The PDK used here is ASAP7 with modified .lib files: the timing, capacitance and power values were changed, while the .lef, .gds and wire RC files are unchanged. All results below are for the modified .lib, and differ from what the original PDK gives.

===== config.mk =====
export PLATFORM = asap7
export DESIGN_NAME = bit_serializer
export DESIGN_NICKNAME = d
export VERILOG_FILES = /design/src/rtl/bit_serializer_pkg.sv /design/src/rtl/word_bit_reverse.sv /design/src/rtl/bit_serializer.sv
export SDC_FILE = /design/constraint.sdc
export NUM_CORES = 1
export LEC_CHECK = 0
export ABC_AREA = 1
export BUFFER_PORTS_ARGS = -buffer_cell BUFx2_ASAP7_75t_R
export CORE_ASPECT_RATIO = 1.4
export CORE_MARGIN = 1
export CORE_UTILIZATION = 52
export CORNER = WC
export CTS_BUF_LIST = BUFx4_ASAP7_75t_R BUFx8_ASAP7_75t_R BUFx16f_ASAP7_75t_R
export CTS_CLUSTER_SIZE = 40
export DETAILED_ROUTE_END_ITERATION = 10
export MAX_ROUTING_LAYER = M5
export PLACE_DENSITY = 0.78
export SLEW_MARGIN = 20
export SYNTH_ARGS = -nofsm -noshare
export SYNTH_HDL_FRONTEND = slang
export SYNTH_SLANG_ARGS = --single-unit
export WC_NLDM_LIB_FILES = /design/modified/asap7sc7p5t_AO_RVT_SS_nldm_211120.lib /design/modified/asap7sc7p5t_INVBUF_RVT_SS_nldm_220122.lib /design/modified/asap7sc7p5t_OA_RVT_SS_nldm_211120.lib /design/modified/asap7sc7p5t_SIMPLE_RVT_SS_nldm_211120.lib /design/modified/asap7sc7p5t_SEQ_RVT_SS_nldm_220123.lib

===== constraint.sdc =====
# times in ps, capacitances in fF
create_clock -name clk -period 289 [get_ports clk]
set_input_delay 28.9 -clock clk [delete_from_list [all_inputs] [get_ports clk]]
set_output_delay 28.9 -clock clk [all_outputs]
set_load 1 [all_outputs]

===== src/rtl/bit_serializer_pkg.sv =====
// Shared definitions for the bit_serializer block.
//
// Contents:
//   state_e    - serializer FSM state (IDLE: waiting for a word, SHIFT: emitting bits)
//   cnt_width  - width of the bit counter for a given DATA_WIDTH
package bit_serializer_pkg;

   typedef enum logic [0:0] {
      IDLE  = 1'b0,
      SHIFT = 1'b1
   } state_e;

   // Counter counts DATA_WIDTH-1 down to 0, so $clog2(DATA_WIDTH) bits suffice.
   // A one-bit floor keeps degenerate widths from producing a zero-width vector.
   function automatic int unsigned cnt_width(input int unsigned data_width);
      int unsigned w;
      w = $clog2(data_width);
      return (w < 1) ? 1 : w;
   endfunction

endpackage


===== src/rtl/word_bit_reverse.sv =====
// Combinational bit reverser: dout[i] = din[WIDTH-1-i].
// Sits on the serializer's load path so a word can be emitted LSB-first.
//
// Parameters:
//   WIDTH - word width
// Ports:
//   din   - input word
//   dout  - bit-reversed word
module word_bit_reverse #(
   parameter int unsigned WIDTH = 32
) (
   input  logic [WIDTH-1:0] din,
   output logic [WIDTH-1:0] dout
);

   always_comb begin
      dout = '0;
      for (int unsigned i = 0; i < WIDTH; i++) begin
         dout[i] = din[WIDTH-1-i];
      end
   end

endmodule


===== src/rtl/bit_serializer.sv =====
// Parallel-to-serial transmitter. A DATA_WIDTH-bit word is accepted over a valid/ready
// handshake and emitted one bit per transfer on a serial valid/ready stream, MSB-first.
// dout_last flags the final bit of each word. A new word can be taken on the cycle the
// last bit transfers, so continuous traffic has no bubbles.
//
// Optional feature (macro BIT_SERIALIZER_REVERSE_EN):
//   Adds input rev. When rev=1 on the accepting cycle the word is loaded bit-reversed and
//   therefore emitted LSB-first. Without the macro the port is absent and order is MSB-first.
//
// Parameters:
//   DATA_WIDTH - parallel word width (>= 2)
// Ports:
//   clk        - clock, rising edge
//   reset      - asynchronous active-high reset
//   din        - parallel word
//   din_valid  - din holds a word
//   din_ready  - word can be accepted this cycle (combinational)
//   dout       - current serial bit
//   dout_valid - dout carries a valid bit
//   dout_ready - downstream takes dout this cycle
//   rev        - (macro only) emit this word LSB-first
//   dout_last  - dout is the final bit of the word
module bit_serializer
   import bit_serializer_pkg::*;
#(
   parameter int unsigned DATA_WIDTH = 32
) (
   input  logic                  clk,
   input  logic                  reset,
   input  logic [DATA_WIDTH-1:0] din,
   input  logic                  din_valid,
   output logic                  din_ready,
   output logic                  dout,
   output logic                  dout_valid,
   input  logic                  dout_ready,
`ifdef BIT_SERIALIZER_REVERSE_EN
   input  logic                  rev,
`endif
   output logic                  dout_last
);

   localparam int unsigned           CntWidth = cnt_width(DATA_WIDTH);
   localparam logic [CntWidth-1:0]   CntLoad  = CntWidth'(DATA_WIDTH - 1);

   if (DATA_WIDTH < 2) begin : g_bad_width
      $error("bit_serializer: DATA_WIDTH must be at least 2");
   end

   state_e                state_q, state_d;
   logic [DATA_WIDTH-1:0] sreg_q, sreg_d;
   logic [CntWidth-1:0]   cnt_q, cnt_d;
   logic [DATA_WIDTH-1:0] load_word;
   logic                  bit_xfer;
   logic                  word_xfer;

   // Outputs come straight from state, so they drop to reset values the moment
   // reset asserts, without waiting for a clock edge.
   assign dout       = sreg_q[DATA_WIDTH-1];
   assign dout_valid = (state_q == SHIFT);
   assign dout_last  = (state_q == SHIFT) && (cnt_q == '0);

   assign bit_xfer  = dout_valid && dout_ready;
   // Ready during the last-bit transfer lets the next word load with no idle cycle.
   assign din_ready = !reset && ((state_q == IDLE) || (bit_xfer && dout_last));
   assign word_xfer = din_valid && din_ready;

`ifdef BIT_SERIALIZER_REVERSE_EN
   logic [DATA_WIDTH-1:0] din_rev;

   word_bit_reverse #(
      .WIDTH (DATA_WIDTH)
   ) u_reverse (
      .din  (din),
      .dout (din_rev)
   );

   // rev only matters here, so changing it mid-word cannot disturb the word in flight.
   assign load_word = rev ? din_rev : din;
`else
   assign load_word = din;
`endif

   always_comb begin
      state_d = state_q;
      sreg_d  = sreg_q;
      cnt_d   = cnt_q;

      if (word_xfer) begin
         // Covers both the IDLE accept and the reload on a last-bit transfer.
         state_d = SHIFT;
         sreg_d  = load_word;
         cnt_d   = CntLoad;
      end else if (bit_xfer) begin
         // Shifting on the last bit too leaves sreg all-zero in IDLE, so dout idles low.
         sreg_d = sreg_q << 1;
         if (dout_last) begin
            state_d = IDLE;
         end else begin
            // dout_last low in SHIFT implies cnt_q > 0, so this never wraps.
            cnt_d = cnt_q - CntWidth'(1);
         end
      end
   end

   always_ff @(posedge clk or posedge reset) begin
      if (reset) begin
         state_q <= IDLE;
         sreg_q  <= '0;
         cnt_q   <= '0;
      end else begin
         state_q <= state_d;
         sreg_q  <= sreg_d;
         cnt_q   <= cnt_d;
      end
   end

endmodule


===== asap7_excerpts/config.mk =====
# Excerpt of asap7/config.mk
# A value set with ?= is a default, which the design's own settings replace.
export DONT_USE_CELLS          = *x1p*_ASAP7* *xp*_ASAP7*
export DONT_USE_CELLS          += SDF* ICG*
export IO_PLACER_H             ?= M4
export IO_PLACER_V             ?= M5
export PLACE_DENSITY ?= 0.60
export MIN_ROUTING_LAYER       ?= M2
export MIN_CLK_ROUTING_LAYER   ?= M4
export MAX_ROUTING_LAYER       ?= M7

===== asap7_excerpts/tech.lef =====
# Excerpt of asap7/lef/asap7_tech_1x_201209.lef
LAYER M1
  TYPE ROUTING ;
  DIRECTION VERTICAL ;
  PITCH 0.036 ;
  WIDTH 0.018 ;
END M1
LAYER M2
  TYPE ROUTING ;
  DIRECTION HORIZONTAL ;
  WIDTH 0.018 ;
  PITCH 0.045 0.036 ;
END M2
LAYER M3
  TYPE ROUTING ;
  DIRECTION VERTICAL ;
  PITCH 0.036 ;
  WIDTH 0.018 ;
END M3
LAYER M4
  TYPE ROUTING ;
  DIRECTION HORIZONTAL ;
  PITCH 0.048 ;
  WIDTH 0.024 ;
END M4
LAYER M5
  TYPE ROUTING ;
  DIRECTION VERTICAL ;
  PITCH 0.048 ;
  WIDTH 0.024 ;
END M5
LAYER M6
  TYPE ROUTING ;
  DIRECTION HORIZONTAL ;
  PITCH 0.064 ;
  WIDTH 0.032 ;
END M6
LAYER M7
  TYPE ROUTING ;
  DIRECTION VERTICAL ;
  PITCH 0.064 ;
  WIDTH 0.032 ;
  TYPE ROUTING ;
  DIRECTION VERTICAL ;
END M7
# Excerpt of asap7/lef/asap7sc7p5t_28_R_1x_220121a.lef
SITE asap7sc7p5t
  CLASS CORE ;
  SIZE 0.054 BY 0.270 ;
END asap7sc7p5t

===== asap7_excerpts/setRC.tcl =====
# Excerpt of asap7/setRC.tcl
# kohm/um and fF/um, for estimates until the routed wires are extracted.
set_layer_rc -layer M2 -resistance 4.62311E-02 -capacitance 1.84542E-01
set_layer_rc -layer M3 -resistance 3.63251E-02 -capacitance 1.53955E-01
set_layer_rc -layer M4 -resistance 2.03083E-02 -capacitance 1.89434E-01
set_layer_rc -layer M5 -resistance 1.93005E-02 -capacitance 1.71593E-01
set_layer_rc -layer M6 -resistance 1.18619E-02 -capacitance 1.76146E-01
set_layer_rc -layer M7 -resistance 1.25311E-02 -capacitance 1.47030E-01
set_wire_rc -signal -resistance 3.23151E-02 -capacitance 1.73323E-01
set_wire_rc -clock -resistance 5.13971E-02 -capacitance 1.44549E-01

===== asap7_excerpts/modified/cells.lib =====
/* modified .lib: these are not the original PDK's values */
/* An excerpt, not the whole library; the values are the modified ones that the flow read. It holds,
   for a selection of cell families, the type with the most instances after synthesis of the first
   run. It also covers part of the worst setup path after layout of the first run. Delay tables are
   given for some arcs of that path, cut to the rows and columns near its slews and loads. The other
   tables are samples, cut to their first index points. Units and nominal conditions, the same in
   each file, are given once. Everything else is left out. */
/* /design/modified/asap7sc7p5t_AO_RVT_SS_nldm_211120.lib (modified) */
library (asap7sc7p5t_AO_RVT_SS_nldm_211120) {
  delay_model : table_lookup;
  capacitive_load_unit (1,ff);
  leakage_power_unit : "1pW";
  time_unit : "1ps";
  voltage_unit : "1V";
  input_threshold_pct_fall : 50;
  input_threshold_pct_rise : 50;
  nom_voltage : 0.63;
  output_threshold_pct_fall : 50;
  output_threshold_pct_rise : 50;
  slew_lower_threshold_pct_fall : 10;
  slew_lower_threshold_pct_rise : 10;
  slew_upper_threshold_pct_fall : 90;
  slew_upper_threshold_pct_rise : 90;
  lu_table_template (delay_template_7x7_x1) {
    variable_1 : input_net_transition;
    variable_2 : total_output_net_capacitance;
  }
  cell (AO21x1_ASAP7_75t_R) {
    area : 0.08748;
    leakage_power () {
      value : 2760.34;
    }
    pin (Y) {
      direction : output;
      function : "(A1 * A2) + (B)";
      timing () {
        related_pin : "A1";
        timing_sense : positive_unate;
        timing_type : combinational;
        cell_rise (delay_template_7x7_x1) {
          index_1 ("5, 10, 20");
          index_2 ("0.72, 1.44");
          values ( \
            "25.5116, 30.9403", \
            "26.8171, 32.249", \
            "29.3421, 34.7386" \
          );
        }
      }
    }
    pin (A1) {
      direction : input;
      capacitance : 0.43733;
    }
    pin (A2) {
      direction : input;
      capacitance : 0.449014;
    }
    pin (B) {
      direction : input;
      capacitance : 0.44977;
    }
  }
}
/* /design/modified/asap7sc7p5t_INVBUF_RVT_SS_nldm_220122.lib (modified) */
library (asap7sc7p5t_INVBUF_RVT_SS_nldm_211120) {
  lu_table_template (delay_template_7x7_x1) {
    variable_1 : input_net_transition;
    variable_2 : total_output_net_capacitance;
  }
  cell (BUFx2_ASAP7_75t_R) {
    area : 0.0729;
    leakage_power () {
      value : 3149.45;
    }
    pin (Y) {
      direction : output;
      function : "A";
    }
    pin (A) {
      direction : input;
      capacitance : 0.481175;
    }
  }
  cell (BUFx3_ASAP7_75t_R) {
    area : 0.08748;
    pin (Y) {
      direction : output;
      function : "A";
      timing () {
        related_pin : "A";
        timing_sense : positive_unate;
        timing_type : combinational;
        cell_fall (delay_template_7x7_x1) {
          index_1 ("5, 10, 20, 40");
          index_2 ("1.44, 2.88");
          values ( \
            "20.6, 23.3961", \
            "21.9386, 24.7494", \
            "24.9717, 27.7853", \
            "30.7425, 33.5347" \
          );
        }
      }
    }
    pin (A) {
      direction : input;
      capacitance : 0.558322;
    }
  }
  cell (INVx1_ASAP7_75t_R) {
    area : 0.04374;
    leakage_power () {
      value : 1350.67;
    }
    pin (Y) {
      direction : output;
      function : "!A";
    }
    pin (A) {
      direction : input;
      capacitance : 0.463013;
    }
  }
  cell (INVx2_ASAP7_75t_R) {
    area : 0.05832;
    pin (Y) {
      direction : output;
      function : "!A";
      timing () {
        related_pin : "A";
        timing_sense : negative_unate;
        timing_type : combinational;
        cell_fall (delay_template_7x7_x1) {
          index_1 ("20, 40, 80");
          index_2 ("1.44, 2.88");
          values ( \
            "9.24837, 12.261", \
            "12.4737, 16.6678", \
            "16.8386, 22.7986" \
          );
        }
      }
    }
    pin (A) {
      direction : input;
      capacitance : 0.887488;
    }
  }
}
/* /design/modified/asap7sc7p5t_OA_RVT_SS_nldm_211120.lib (modified) */
library (asap7sc7p5t_OA_RVT_SS_nldm_211120) {
  lu_table_template (delay_template_7x7_x1) {
    variable_1 : input_net_transition;
    variable_2 : total_output_net_capacitance;
  }
  power_lut_template (power_template_7x7_x1) {
    variable_1 : input_transition_time;
    variable_2 : total_output_net_capacitance;
  }
  cell (OAI21x1_ASAP7_75t_R) {
    area : 0.11664;
    leakage_power () {
      value : 4486.64;
    }
    pin (Y) {
      direction : output;
      function : "(!A1 * !A2) + (!B)";
      timing () {
        related_pin : "A1";
        timing_sense : negative_unate;
        timing_type : combinational;
        cell_rise (delay_template_7x7_x1) {
          index_1 ("5, 10, 20");
          index_2 ("0.72, 1.44");
          values ( \
            "10.4273, 13.6539", \
            "11.4008, 14.6121", \
            "13.4884, 16.7077" \
          );
        }
      }
      internal_power () {
        related_pin : "B";
        when : "(!A1 * A2)";
        rise_power (power_template_7x7_x1) {
          index_1 ("5, 10, 20");
          index_2 ("0.72, 1.44");
          values ( \
            "0.213457, 0.216127", \
            "0.209663, 0.212328", \
            "0.204546, 0.208136" \
          );
        }
      }
    }
    pin (A1) {
      direction : input;
      capacitance : 1.0488;
    }
    pin (A2) {
      direction : input;
      capacitance : 0.891854;
    }
    pin (B) {
      direction : input;
      capacitance : 1.19091;
    }
  }
}
/* /design/modified/asap7sc7p5t_SIMPLE_RVT_SS_nldm_211120.lib (modified) */
library (asap7sc7p5t_SIMPLE_RVT_SS_nldm_211120) {
  lu_table_template (delay_template_7x7_x1) {
    variable_1 : input_net_transition;
    variable_2 : total_output_net_capacitance;
  }
  power_lut_template (power_template_7x7_x1) {
    variable_1 : input_transition_time;
    variable_2 : total_output_net_capacitance;
  }
  cell (NAND2x1_ASAP7_75t_R) {
    area : 0.08748;
    leakage_power () {
      value : 1907.21;
    }
    pin (Y) {
      direction : output;
      function : "(!A) + (!B)";
      timing () {
        related_pin : "B";
        timing_sense : negative_unate;
        timing_type : combinational;
        cell_rise (delay_template_7x7_x1) {
          index_1 ("40, 80");
          index_2 ("0.72, 1.44");
          values ( \
            "15.4807, 19.6898", \
            "20.618, 26.3392" \
          );
        }
      }
      internal_power () {
        related_pin : "B";
        rise_power (power_template_7x7_x1) {
          index_1 ("5, 10");
          index_2 ("0.72, 1.44");
          values ( \
            "0.133157, 0.137322", \
            "0.127688, 0.132904" \
          );
        }
      }
    }
    pin (A) {
      direction : input;
      capacitance : 0.758417;
    }
    pin (B) {
      direction : input;
      capacitance : 0.758044;
    }
  }
  cell (NOR2x1_ASAP7_75t_R) {
    area : 0.08748;
    leakage_power () {
      value : 1744.76;
    }
    pin (Y) {
      direction : output;
      function : "(!A * !B)";
    }
    pin (A) {
      direction : input;
      capacitance : 0.648741;
    }
    pin (B) {
      direction : input;
      capacitance : 0.659401;
    }
  }
  cell (NOR2x2_ASAP7_75t_R) {
    area : 0.1458;
    pin (Y) {
      direction : output;
      function : "(!A * !B)";
      timing () {
        related_pin : "B";
        timing_sense : negative_unate;
        timing_type : combinational;
        cell_fall (delay_template_7x7_x1) {
          index_1 ("20, 40");
          index_2 ("1.44, 2.88, 5.76");
          values ( \
            "14.6742, 18.2588, 24.9627", \
            "19.5182, 24.4311, 32.0532" \
          );
        }
      }
    }
    pin (A) {
      direction : input;
      capacitance : 1.24899;
    }
    pin (B) {
      direction : input;
      capacitance : 1.32978;
    }
  }
  cell (OR3x1_ASAP7_75t_R) {
    area : 0.08748;
    leakage_power () {
      value : 1754.54;
    }
    pin (Y) {
      direction : output;
      function : "(A) + (B) + (C)";
      timing () {
        related_pin : "A";
        timing_sense : positive_unate;
        timing_type : combinational;
        cell_rise (delay_template_7x7_x1) {
          index_1 ("5, 10");
          index_2 ("0.72, 1.44");
          values ( \
            "14.4381, 18.0958", \
            "15.747, 19.4227" \
          );
        }
      }
    }
    pin (A) {
      direction : input;
      capacitance : 0.571146;
    }
    pin (B) {
      direction : input;
      capacitance : 0.531339;
    }
    pin (C) {
      direction : input;
      capacitance : 0.531881;
    }
  }
  cell (TIEHIx1_ASAP7_75t_R) {
    area : 0.04374;
    leakage_power () {
      value : 2.20061;
    }
    pin (H) {
      direction : output;
      function : "1";
    }
  }
}
/* /design/modified/asap7sc7p5t_SEQ_RVT_SS_nldm_220123.lib (modified) */
library (asap7sc7p5t_SEQ_RVT_SS_nldm_220123) {
  lu_table_template (delay_template_7x7) {
    variable_1 : input_net_transition;
    variable_2 : total_output_net_capacitance;
  }
  power_lut_template (passive_power_template_7x1) {
    variable_1 : input_transition_time;
  }
  cell (DFFASRHQNx1_ASAP7_75t_R) {
    area : 0.37908;
    leakage_power () {
      value : 9810.76;
    }
    pin (QN) {
      direction : output;
      function : "IQN";
      timing () {
        related_pin : "CLK";
        timing_sense : non_unate;
        timing_type : rising_edge;
        cell_fall (delay_template_7x7) {
          index_1 ("10, 20, 40");
          index_2 ("1.44, 2.88");
          values ( \
            "107.115, 123.727", \
            "111.419, 128.037", \
            "119.497, 136.126" \
          );
        }
      }
    }
    pin (CLK) {
      direction : input;
      capacitance : 0.351525;
      internal_power () {
        when : "(!D * !RESETN * !SETN * !QN)";
        rise_power (passive_power_template_7x1) {
          index_1 ("5, 10");
          values ( \
            "0.282316, 0.280226" \
          );
        }
      }
    }
    pin (D) {
      direction : input;
      capacitance : 0.427527;
    }
    pin (RESETN) {
      direction : input;
      capacitance : 0.57026;
    }
    pin (SETN) {
      direction : input;
      capacitance : 0.831392;
    }
    ff (IQN,IQNN) {
      clear : "!SETN";
      clocked_on : "CLK";
      next_state : "!D";
      preset : "!RESETN";
    }
  }
}

The following results are with the modified .lib, not the original.
======== Use of the excerpt's cells after synthesis of the first run ========
cells by type
  library cell     count  area of all instances (um^2)
  NAND2x1          48     4.199
  INVx1            46     2.012
  DFFASRHQNx1      38     14.405
  OAI21x1          35     4.082
  OR3x1            30     2.624
  NOR2x1           28     2.449
  BUFx2            7      0.510
  INVx2            6      0.350
  NOR2x2           5      0.729
  BUFx3            5      0.437
  AO21x1           1      0.087
  TIEHIx1          1      0.044
  other types (7)  40     4.855
  all cells        290    36.785

======== Worst setup path after layout of the first run, arc by arc ========
Loads are pin plus wire capacitance. Wire resistance can move a delay away from a plain table lookup.
launch
  kind .................................... register -> register
  clock arrival at the launching flip-flop .. 64.1 ps
arcs
  library cell  timing arc  edge in and out  input wire delay (ps)  input slew (ps)  load capacitance (fF)  cell delay (ps)
  DFFASRHQNx1   CLK to QN   rise to fall     0.0                    26.7             1.80                   118.1
  NAND2x1       B to Y      fall to rise     0.2                    57.5             1.01                   19.7
  INVx2         A to Y      rise to fall     0.1                    22.7             2.65                   12.2
  NAND3x2       A to Y      fall to rise     0.2                    13.5             1.97                   12.9
  OAI21x1       A1 to Y     rise to fall     0.2                    30.2             1.34                   13.5
  BUFx3         A to Y      fall to fall     0.1                    16.2             2.12                   25.1
  NAND3x2       A to Y      fall to rise     0.1                    12.3             9.62                   29.5
  BUFx6f        A to Y      rise to rise     0.6                    59.8             11.77                  39.0
  NOR2x2        B to Y      rise to fall     2.5                    31.3             1.21                   16.7
  OAI21x1       A1 to Y     fall to rise     0.1                    14.5             0.86                   12.9
at the end point
  arrival ................................. 367.9 ps
  data required time ...................... 320.3 ps
  path slack .............................. -47.6 ps

The following results are with the modified .lib, not the original.
==> results of run 1 <==
[worst reg2reg max path, stage by stage, from the launching register on]
cell	delay, ps
DFFASRHQNx1	118
NAND2x1	20
INVx2	12
NAND3x2	13
OAI21x1	14
BUFx3	25
NAND3x2	30
BUFx6f	40
NOR2x2	19
OAI21x1	13
[flip-flops by register name (all words and copies together) (netlist names)]
signal,cells
cnt_q,5
dout_valid,1
sreg_q,32
[cell usage in the layout, fill, tap and decap left out, drive strengths merged]
cell type / instances
OR3: 30
TIEHI: 38
OA31: 1
NAND3: 6
NOR2: 33
INV: 54
DFFASRHQN: 38
NAND2: 48
OAI21: 35
AO21: 1
BUF: 158
OR2: 28
OAI22: 1
[final cells by class]
cell class | count | area share
multi-input combinational | 183 | 0.3671
sequential | 38 | 0.2630
timing repair buffer | 152 | 0.2428
inverter | 52 | 0.04393
tap | 72 | 0.03834
tie | 38 | 0.03035
clock buffer | 6 | 0.01251
clock inverter | 2 | 0.001864
[what timing repair did]
item | 4_1_cts | 5_1_grt
pin swaps | 10 | 1
resized for setup | 50 | 11
hold endpoints to repair | 32 | 4
setup endpoints to repair | 38 | 40
setup buffers | 11 | 4
hold buffers | 60 | 4
cloned | 1 | 1
[per-stage QoR]
step	setup slack, ps	power [W]	TNS, ps	hold slack, ps	std cells
after floorplan	-42.14	0.0005591	-1297	22.56	327
after global placement	-18.64	0.0006105	-503.6	45.23	454
after detailed placement	-24.83	0.0006158	-681.0	47.36	454
after CTS	-47.94	0.0007147	-1462	0.2592	534
after global routing	-60.69	0.0007546	-2034	14.13	543
final	-47.58	0.0007269	-1594	11.71	543
[logic make-up after synthesis]
family,synth area share
and+or+nand+nor,0.3718
other,0.001189
AOI/OAI and AO/OA,0.1233
DFF,0.3916
buffers and inverters,0.1122
[final timing paths]
check | start | end | slack (ps)
worst max-delay path | cnt_q[0]$_DFFE_PP0P_ | sreg_q[4]$_DFFE_PP0P_ | -48
worst min-delay path | reset | sreg_q[27]$_DFFE_PP0P_ | 12
worst max register to register | cnt_q[0]$_DFFE_PP0P_ | sreg_q[4]$_DFFE_PP0P_ | -48
worst min register to register | sreg_q[0]$_DFFE_PP0P_ | sreg_q[0]$_DFFE_PP0P_ | 88
max in group asynchronous | reset | sreg_q[10]$_DFFE_PP0P_ | 235
min in group clk | dout_ready | sreg_q[7]$_DFFE_PP0P_ | 14
[power by group through the flow]
| stage | registers [W] | clock network [W] | logic (W) |
|---|---|---|---|
| 3_3_place_gp | 0.000300 | 0 | 0.000311 |
| 6_report | 0.000297 | 0.0000613 | 0.000369 |
| 5_1_grt | 0.000301 | 0.0000651 | 0.000389 |
| 2_1_floorplan | 0.000298 | 0 | 0.000261 |
| 3_5_place_dp | 0.000301 | 0 | 0.000315 |
| 4_1_cts | 0.000296 | 0.0000621 | 0.000356 |
[routing by layer]
metal | share of wire | vias to the layer above | track usage
M1 | - | 1197 | -
M2 | 0.34 | 1584 | 0.1817
M3 | 0.56 | 137 | 0.2053
M4 | 0.069 | 31 | 0.02081
M5 | 0.034 | 0 | 0.02419
M6 | 0 | 0 | -
M7 | 0 | - | -
==> impl_metrics.py, run 1 <==
metrics = {
    "outcome": {
        "status": "complete, but fails checks",
        "violations": "negative setup slack",
    },
    "timing": {
        "max_freq_mhz": 2971,
        "fin_crit_sh": 1.165,
        "finalCriticalPeriod_ps": 336.6,
        "rsz0062_at_grt": "true",
        "setup_viol": 39,
        "finalClockSkew_ps": 4.256,
        "tightest_slew_ps": 126.7,
        "layout_setup_ws_ps": -47.58,
        "slew_viol_final": 0,
        "relSlewSlack": 0.6041,
        "hold_viol": 0,
    },
    "floorplanning": {
        "start_util": 0.5350,
        "die_area_sq_um": 108.9,
        "ios": 40,
        "die_y_microns": 11.95,
        "rows": 36,
        "coreArea_sq_um": 68.76,
        "die_x_microns": 9.108,
    },
    "detailed_routing": {
        "wl_m3_microns": 414,
        "first_pass_iters": 2,
        "vias": 2949,
        "postRouteAntennaNets": 0,
        "viasPerCell": 5.431,
        "drc_errors": 0,
        "wire_per_inst_microns": 1.366,
        "wl_m4_microns": 51,
        "wirelength_microns": 742,
        "wl_m2_microns": 251,
        "dr.first_iter.drc_count": 58,
    },
    "finish": {
        "drive_above_1_share": 0.4968,
        "area_delta_synth_final_pct": 48.87,
        "nets": 506,
        "final_cell_area_sq_um": 54.76,
        "antenna_cells": 0,
        "nFillCells": 310,
        "final_util": 0.7964,
        "multiInputGateArea_sq_um": 20.11,
        "seq_area_sq_um": 14.41,
    },
    "place": {
        "gp_congestion": 0.5774,
        "hpwl_microns": 478.1,
        "postPlaceCellArea_sq_um": 44.79,
        "numPortBuffers": 39,
    },
    "worst_setup_path": {
        "startpoint_type": "flip-flop",
        "worst-setup-path-type": "reg2reg",
        "cpPeakStageDelay_ps": 118,
        "r2r_cells": 9,
        "end_kind": "flip-flop",
        "required_ps": 320,
        "crit_chain": "NAND2x1, INVx2, NAND3x2, OAI21x1, BUFx3, NAND3x2, BUFx6f, NOR2x2, OAI21x1",
        "path_max_fanout": 8,
        "critPathArrivalTime_ps": 368,
        "path_buf_inv": 3,
        "critical-path-top-delay-family": "flip-flops",
        "critical_path_depth": 9,
        "cp_slowest_cell": "DFFASRHQNx1",
    },
    "synth": {
        "synth_cells": 290,
        "synth_area_sq_um": 36.79,
        "synth_area_leader_cell": "DFFASRHQNx1",
        "synth_most_common_cell": "NAND2x1",
        "synth.distinct_cells": 19,
        "ys_top_cells_by_area": "DFFASRHQNx1 39%, NAND2x1 11%, OAI21x1 11%, OR3x1 7.1%, NOR2x1 6.7%",
        "synthArstFlopShare": 1.000,
        "ys.flop_type": "DFFASRHQNx1",
        "yosys_register_bits": 38,
        "yosysWarningCount": 1,
        "synth-seq-area-share": 0.3916,
        "avgSynthCellArea_sq_um": 0.1268,
        "synth_top_area_share": 0.3916,
        "synth_commonest_cells": "48 x NAND2x1, 46 x INVx1, 38 x DFFASRHQNx1, 35 x OAI21x1, 30 x OR3x1",
    },
    "global_route": {
        "grt_pass1_vias": 2947,
        "grt_use_total": 0.1169,
        "grt_max_degree": 40,
        "grt-ovfl-total": 0,
        "grt_pass1_wl_microns": 1240,
    },
    "pwr": {
        "seq_power_share": 0.408,
        "power_density_mw_per_mm2": 13270,
        "pwr-share-comb": 0.507,
        "power_switching_w": 0.0002461,
        "power.internal_w": 0.0004796,
        "swShare": 0.3386,
        "leakage_nw": 1172,
        "pwr-share-clk": 0.084,
        "irDropWorstVdd_mv": 3.801,
    },
    "cts": {
        "clk_latency_ps": 64,
        "htreeDepth": 2,
        "cts_tree": "built",
        "numCtsBuffers": 5,
        "cts-root-buf": "BUFx4",
        "clk_path_buf_depth": 2,
        "cts.reportedPaths.clkPinSlew_ps": 27,
        "cts.sinks": 38,
    },
    "flow_run": {
        "maxCapViolations": 0,
    },
    "min_path": {
        "hp-class": "in2async",
    },
}
(Power assumes the default switching activity.)
==> run 2: changes to the inputs <==
- ABC_AREA: 1 -> unset
- CORE_UTILIZATION: 52 -> 51
- PLACE_DENSITY: 0.78 -> 0.77
The following results are with the modified .lib, not the original.
==> run 2 against run 1 <==
Compared with the run above:
- the run still ends with negative setup slack unresolved
- core utilization down 7.6 points
- final cell count shrank 23%
- sequential share of layout area grew 6.8 points
- sequential cell count unchanged
- global-route usage fell by 0.44 points
- total power is 9.7% lower
==> impl_metrics.py, run 2 <==
metrics = {
    "synth": {
        "synth.distinct_cells": 26,
        "synth-seq-area-share": 0.4561,
        "synth_commonest_cells": "65 x AND3x1, 38 x DFFASRHQNx1, 31 x AOI21x1, 19 x AO21x1, 17 x BUFx2",
        "yosysWarningCount": 1,
        "synth_area_leader_cell": "DFFASRHQNx1",
        "synth_most_common_cell": "AND3x1",
        "synth_cells": 220,
        "synthArstFlopShare": 1.000,
        "ys_top_cells_by_area": "DFFASRHQNx1 46%, AND3x1 18%, AOI21x1 11%, AO21x1 5.3%, AO21x2 4.5%",
        "avgSynthCellArea_sq_um": 0.1435,
        "yosys_register_bits": 38,
        "ys.flop_type": "DFFASRHQNx1",
        "synth_top_area_share": 0.4561,
        "synth_area_sq_um": 31.58,
    },
    "finish": {
        "nFillCells": 314,
        "layout_common_cells": "66 x BUFx2, 65 x AND3x1, 38 x DFFASRHQNx1, 38 x TIEHIx1, 31 x AOI21x1",
        "antenna_cells": 0,
        "final_cell_area_sq_um": 43.55,
        "top_register": "sreg_q",
        "drive_above_1_share": 0.3966,
        "layout_commonest_cell": "BUFx2",
        "area_delta_synth_final_pct": 37.91,
        "instances_no_fill": 416,
        "largest_register_ffs": 32,
        "final_util": 0.7201,
        "nets": 384,
    },
    "floorplanning": {
        "start_util": 0.5222,
        "ios": 40,
        "die_area_sq_um": 97.83,
        "die_y_microns": 11.31,
        "die_x_microns": 8.650,
        "coreArea_sq_um": 60.48,
        "rows": 34,
    },
    "timing": {
        "fin_crit_sh": 1.232,
        "hold_viol": 0,
        "whs_ps": 2.119,
        "max_freq_mhz": 2808,
        "rsz0062_at_grt": "true",
        "tightest_slew_ps": 123.0,
        "layout_setup_ws_ps": -67.08,
        "slew_viol_final": 0,
        "finalCriticalPeriod_ps": 356.1,
        "finalClockSkew_ps": 4.029,
        "setup_viol": 41,
        "fin_tns_setup_ps": -2156,
        "relSlewSlack": 0.6155,
    },
    "cts": {
        "cts_tree": "built",
        "cts-root-buf": "BUFx4",
        "clk_latency_ps": 63,
        "clk_path_buf_depth": 2,
        "cts.sinks": 38,
        "cts.reportedPaths.clkPinSlew_ps": 24,
        "numCtsBuffers": 5,
        "htreeDepth": 2,
    },
    "worst_setup_path": {
        "r2r_slack_ps": -63,
        "critPathArrivalTime_ps": 327,
        "cp_slowest_cell": "DFFASRHQNx1",
        "critical-path-top-delay-family": "flip-flops",
        "r2r_cells": 6,
        "cp_common_cell": "BUFx6f",
        "end_kind": "output pin",
        "startpoint_type": "flip-flop",
        "cpPeakStageDelay_ps": 116,
        "path_buf_inv": 2,
        "crit_chain": "AND5x2, AO21x2, BUFx6f, AND2x4, BUFx6f",
        "required_ps": 260,
        "critical_path_depth": 5,
        "worst-setup-path-type": "reg2out",
        "cp-endpoint": "din_ready",
        "r2r_start": "cnt_q[3]$_DFFE_PP0P_",
        "crit_start": "cnt_q[3]$_DFFE_PP0P_",
        "path_max_fanout": 3,
        "r2r_end": "sreg_q[12]$_DFFE_PP0P_",
    },
    "global_route": {
        "grt_pass1_vias": 2441,
        "use_m4": 0.01993,
        "grt_max_degree": 39,
        "grt_use_m3": 0.1993,
        "grt_pass1_wl_microns": 1083,
        "use_m2": 0.1669,
        "grt_use_total": 0.1125,
        "grt-ovfl-total": 0,
        "top_usage_layer": "M3",
    },
    "place": {
        "hpwl_microns": 443.9,
        "numPortBuffers": 39,
        "gp_congestion": 0.5386,
        "post-place-cells": 365,
        "postPlaceCellArea_sq_um": 38.67,
    },
    "pwr": {
        "leakage_nw": 953.4,
        "seq_power_share": 0.487,
        "power.internal_w": 0.0004725,
        "irDropWorstVdd_mv": 3.569,
        "pwr-share-comb": 0.433,
        "pwr-share-clk": 0.080,
        "power_switching_w": 0.0001829,
        "swShare": 0.2786,
        "power_density_mw_per_mm2": 15070,
    },
    "outcome": {
        "status": "complete, but fails checks",
        "violations": "negative setup slack",
    },
    "min_path": {
        "hp-class": "in2reg",
    },
    "detailed_routing": {
        "wire_per_inst_microns": 1.608,
        "vias": 2557,
        "postRouteAntennaNets": 0,
        "drc_errors": 0,
        "dr.first_iter.drc_count": 81,
        "viasPerCell": 6.147,
        "wirelength_microns": 669,
        "first_pass_iters": 4,
    },
    "flow_run": {
        "maxCapViolations": 0,
    },
}
## run 2: cell count changes after synthesis, sizes merged, moves of 29 or more
| cell | change |
|---|---|
| AOI21 | +31 |
| OR3 | -29 |
| OAI21 | -34 |
| INV | -45 |
| AND3 | +65 |
| NOR2 | -32 |
| AO21 | +32 |
| NAND2 | -41 |
## run 2: stage by stage
stage	total power, W	setup WS (ps)
after CTS	0.0006510	-66.19
final	0.0006564	-67.08
after global placement	0.0005735	-38.44
after detailed placement	0.0005771	-43.05
after global routing	0.0006774	-76.15
after floorplan	0.0005361	-56.42
## run 2: final cells by class
cell class | count | area [sq um] | share of cell area
Multi-Input combinational cell | 151 | 15.08 | 0.3462
Sequential cell | 38 | 14.41 | 0.3308
Timing Repair Buffer | 107 | 9.448 | 0.2169
Tap cell | 68 | 1.983 | 0.04553
Tie cell | 38 | 1.662 | 0.03817
Clock buffer | 5 | 0.5103 | 0.01172
Inverter | 7 | 0.3499 | 0.008035
Clock inverter | 2 | 0.1166 | 0.002678
## run 2: worst min-delay path, delay by kind of cell
family,cells,cell delay (ps)
AND/OR/NAND/NOR,1,15
buffers and inverters,1,19
AO/OA/AOI/OAI,1,29
## run 2: power groups by stage
stage	registers (W)	clock network [W]	logic, W
2_1_floorplan	0.000323	0	0.000213
3_5_place_dp	0.000324	0	0.000253
3_3_place_gp	0.000322	0	0.000252
5_1_grt	0.000323	0.0000570	0.000298
4_1_cts	0.000319	0.0000538	0.000278
6_report	0.000320	0.0000525	0.000284
## run 2: how the worst min path moves through the flow
| stage | start | to | slack (ps) | cells past startpoint |
|---|---|---|---|---|
| 2_1_floorplan | din[10] | sreg_q[10]$_DFFE_PP0P_ | 47 | 2 |
| 3_3_place_gp | din[0] | sreg_q[0]$_DFFE_PP0P_ | 68 | 2 |
| 3_5_place_dp | din[0] | sreg_q[0]$_DFFE_PP0P_ | 68 | 2 |
| 4_1_cts | din[21] | sreg_q[21]$_DFFE_PP0P_ | 0.1 | 3 |
| 5_1_grt | din_valid | sreg_q[0]$_DFFE_PP0P_ | -0.4 | 2 |
| 6_report | din[11] | sreg_q[11]$_DFFE_PP0P_ | 2 | 3 |
## run 2: per-layer routing
metal	up-vias	part of all wire	wire (microns)
M7	-	0	0
M6	0	0	0
M5	0	0.042	28
M4	29	0.082	55
M3	155	0.56	374
M2	1378	0.31	210
M1	995	-	-
## run 2: what timing repair did
| action | in CTS | in global routing |
|---|---|---|
| pin swaps | 5 | 3 |
| hold buffers | 22 | 8 |
| setup buffers | 8 | 3 |
| endpoints found under the hold margin | 22 | 8 |
| gates resized for setup | 24 | 3 |
| gates cloned | 3 | 0 |
| endpoints found under the setup margin | 40 | 41 |
## run 2: kinds of logic (layout without fill, tap and decap cells)
kind of cell | Yosys count | after routing | synth area share
simple gates | 82 | 82 | 0.2415
other cells | 1 | 38 | 0.001385
buf+inv | 30 | 121 | 0.06741
compound gates | 68 | 68 | 0.2285
flops | 38 | 38 | 0.4561
xor+xnor | 1 | 1 | 0.005078
==> run 3: changes to the inputs <==
- CORE_UTILIZATION: 51 -> 40
- CTS_BUF_LIST: BUFx4_ASAP7_75t_R BUFx8_ASAP7_75t_R BUFx16f_ASAP7_75t_R -> unset
- GPL_ROUTABILITY_DRIVEN: unset -> 0
- PLACE_DENSITY: 0.77 -> 0.64
The following results are with the modified .lib, not the original.
==> run 3 against run 2 <==
Compared with the run above:
- the flow still finishes with violations (negative setup slack)
- clock-buffer cell count rose by 2
- die area is 22% higher
- cell area rose by 2.2%
- critical path depth is 2 higher
- clock skew up 2.2 ps
- clock power up 8.4%
- total power rose by 1.7%
- maximum frequency rose by 3.6%
- largest cell class unchanged
==> impl_metrics.py, run 3 (synthesized netlist as in run 2, its figures left out) <==
metrics = {
    "global_route": {
        "grt-ovfl-total": 0,
        "grt_max_degree": 39,
        "grt_use_total": 0.09670,
        "grt_pass1_vias": 2506,
        "grt_pass1_wl_microns": 1114,
    },
    "cts": {
        "clk_latency_ps": 61,
        "clk_path_buf_depth": 2,
        "htreeDepth": 2,
        "cts.reportedPaths.clkPinSlew_ps": 39,
        "cts.sinks": 38,
        "cts-root-buf": "BUFx2",
        "cts_tree": "built",
        "numCtsBuffers": 5,
    },
    "detailed_routing": {
        "viasPerCell": 5.932,
        "wire_per_inst_microns": 1.569,
        "postRouteAntennaNets": 0,
        "first_pass_iters": 3,
        "vias": 2533,
        "drc_errors": 0,
        "wirelength_microns": 670,
        "dr.first_iter.drc_count": 42,
    },
    "worst_setup_path": {
        "critPathArrivalTime_ps": 372,
        "r2r_slack_ps": -55,
        "path_max_fanout": 6,
        "end_kind": "flip-flop",
        "required_ps": 317,
        "worst-setup-path-type": "reg2reg",
        "startpoint_type": "flip-flop",
        "r2r_start": "cnt_q[0]$_DFFE_PP0P_",
        "r2r_cells": 7,
        "r2r_end": "sreg_q[1]$_DFFE_PP0P_",
    },
    "finish": {
        "area_delta_synth_final_pct": 41.00,
        "drive_above_1_share": 0.4074,
        "layout_commonest_cell": "BUFx2",
        "nets": 386,
        "instances_no_fill": 427,
        "top_register": "sreg_q",
        "layout_common_cells": "74 x BUFx2, 65 x AND3x1, 38 x DFFASRHQNx1, 38 x TIEHIx1, 31 x AOI21x1",
        "largest_register_ffs": 32,
        "antenna_cells": 0,
        "final_util": 0.5824,
    },
    "outcome": {
        "status": "complete, but fails checks",
        "violations": "negative setup slack",
    },
    "pwr": {
        "leakage_nw": 973.1,
        "power_density_mw_per_mm2": 15000,
        "irDropWorstVdd_mv": 3.622,
    },
    "floorplanning": {
        "die_area_sq_um": 119.0,
        "die_y_microns": 12.51,
        "start_util": 0.4130,
        "rows": 38,
        "die_x_microns": 9.509,
        "coreArea_sq_um": 76.46,
        "ios": 40,
    },
    "place": {
        "post-place-cells": 372,
        "numPortBuffers": 39,
        "hpwl_microns": 453.6,
    },
    "timing": {
        "setup_viol": 40,
        "slew_viol_final": 0,
        "relSlewSlack": 0.6038,
        "layout_setup_ws_ps": -54.60,
        "hold_viol": 0,
        "finalClockSkew_ps": 6.212,
        "finalCriticalPeriod_ps": 343.6,
        "fin_crit_sh": 1.189,
        "tightest_slew_ps": 126.8,
        "max_freq_mhz": 2910,
        "rsz0062_at_grt": "true",
    },
    "flow_run": {
        "maxCapViolations": 0,
    },
    "min_path": {
        "hp-class": "in2async",
    },
}
run 3: cell count changes in the layout (fill, tap and decap cells not counted):
cell     before  now
INVx2         2    1
BUFx2        66   74
BUFx8         0    1
BUFx12f       0    2
INVx4         1    0
NAND2x2       1    4
NAND2x1       6    3
BUFx4f        0    2
BUFx3        23   18
BUFx4         5    1
INVx1         6    7
run 3: repair_timing:
action | 4_1_cts | 5_1_grt
endpoints found under the hold margin | 33 | 0
pin swaps | 3 | 3
gates resized for setup | 18 | 6
cloned | 1 | 2
hold buffers | 33 | 0
setup endpoints to repair | 41 | 41
setup buffers | 6 | 5
run 3: per-layer routing:
metal	routed length (microns)	track usage	part of all wire
M4	47	0.02024	0.070
M6	0	-	0
M5	35	0.02956	0.052
M7	0	-	0
M3	359	0.1598	0.54
M2	226	0.1508	0.34
run 3: worst max-delay path, cell delays in order, from the launching register on:
cell and delay, ps:
DFFASRHQNx1 107, BUFx3 32, AND5x2 25, AO21x2 41, BUFx6f 26, NAND2x2 22
BUFx6f 28, AO21x1 27
run 3: area by class of cell:
type,count,area [sq um]
clock buffer,7,0.6853
multi-input combinational,151,15.25
clock inverter,1,0.04374
tie,38,1.662
fill,443,31.93
inverter,7,0.3208
timing repair buffer,109,9.944
sequential,38,14.41
tap,76,2.216
run 3: worst max-delay path by stage:
stage / cells after the start / endpoint / start / slack, ps
2_1_floorplan: 6 / sreg_q[0]$_DFFE_PP0P_ / cnt_q[0]$_DFFE_PP0P_ / -56
3_3_place_gp: 5 / sreg_q[21]$_DFFE_PP0P_ / cnt_q[3]$_DFFE_PP0P_ / -43
6_report: 7 / sreg_q[1]$_DFFE_PP0P_ / cnt_q[0]$_DFFE_PP0P_ / -55
4_1_cts: 5 / din_ready / cnt_q[0]$_DFFE_PP0P_ / -54
3_5_place_dp: 5 / sreg_q[2]$_DFFE_PP0P_ / cnt_q[3]$_DFFE_PP0P_ / -49
5_1_grt: 5 / din_ready / cnt_q[0]$_DFFE_PP0P_ / -62
run 3: power breakdown:
| part | internal [W] | switching, W | leakage, nW |
|---|---|---|---|
| sequential | 0.000281 | 0.0000356 | 248 |
| combinational | 0.000177 | 0.000116 | 706 |
| clock | 0.0000227 | 0.0000342 | 18.8 |
run 3: stage by stage:
stage	area [sq um]	setup slack (ps)	setup TNS (ps)	power, W	hold WS (ps)
floorplan	33.40	-56.42	-1867	0.0005361	46.93
global placement	38.99	-43.29	-1451	0.0005755	67.55
detailed placement	38.99	-49.47	-1658	0.0005785	68.33
CTS	43.61	-53.95	-1830	0.0006597	6.217
global route	44.53	-62.37	-2275	0.0006930	6.648
finish	44.53	-54.60	-1951	0.0006677	4.004
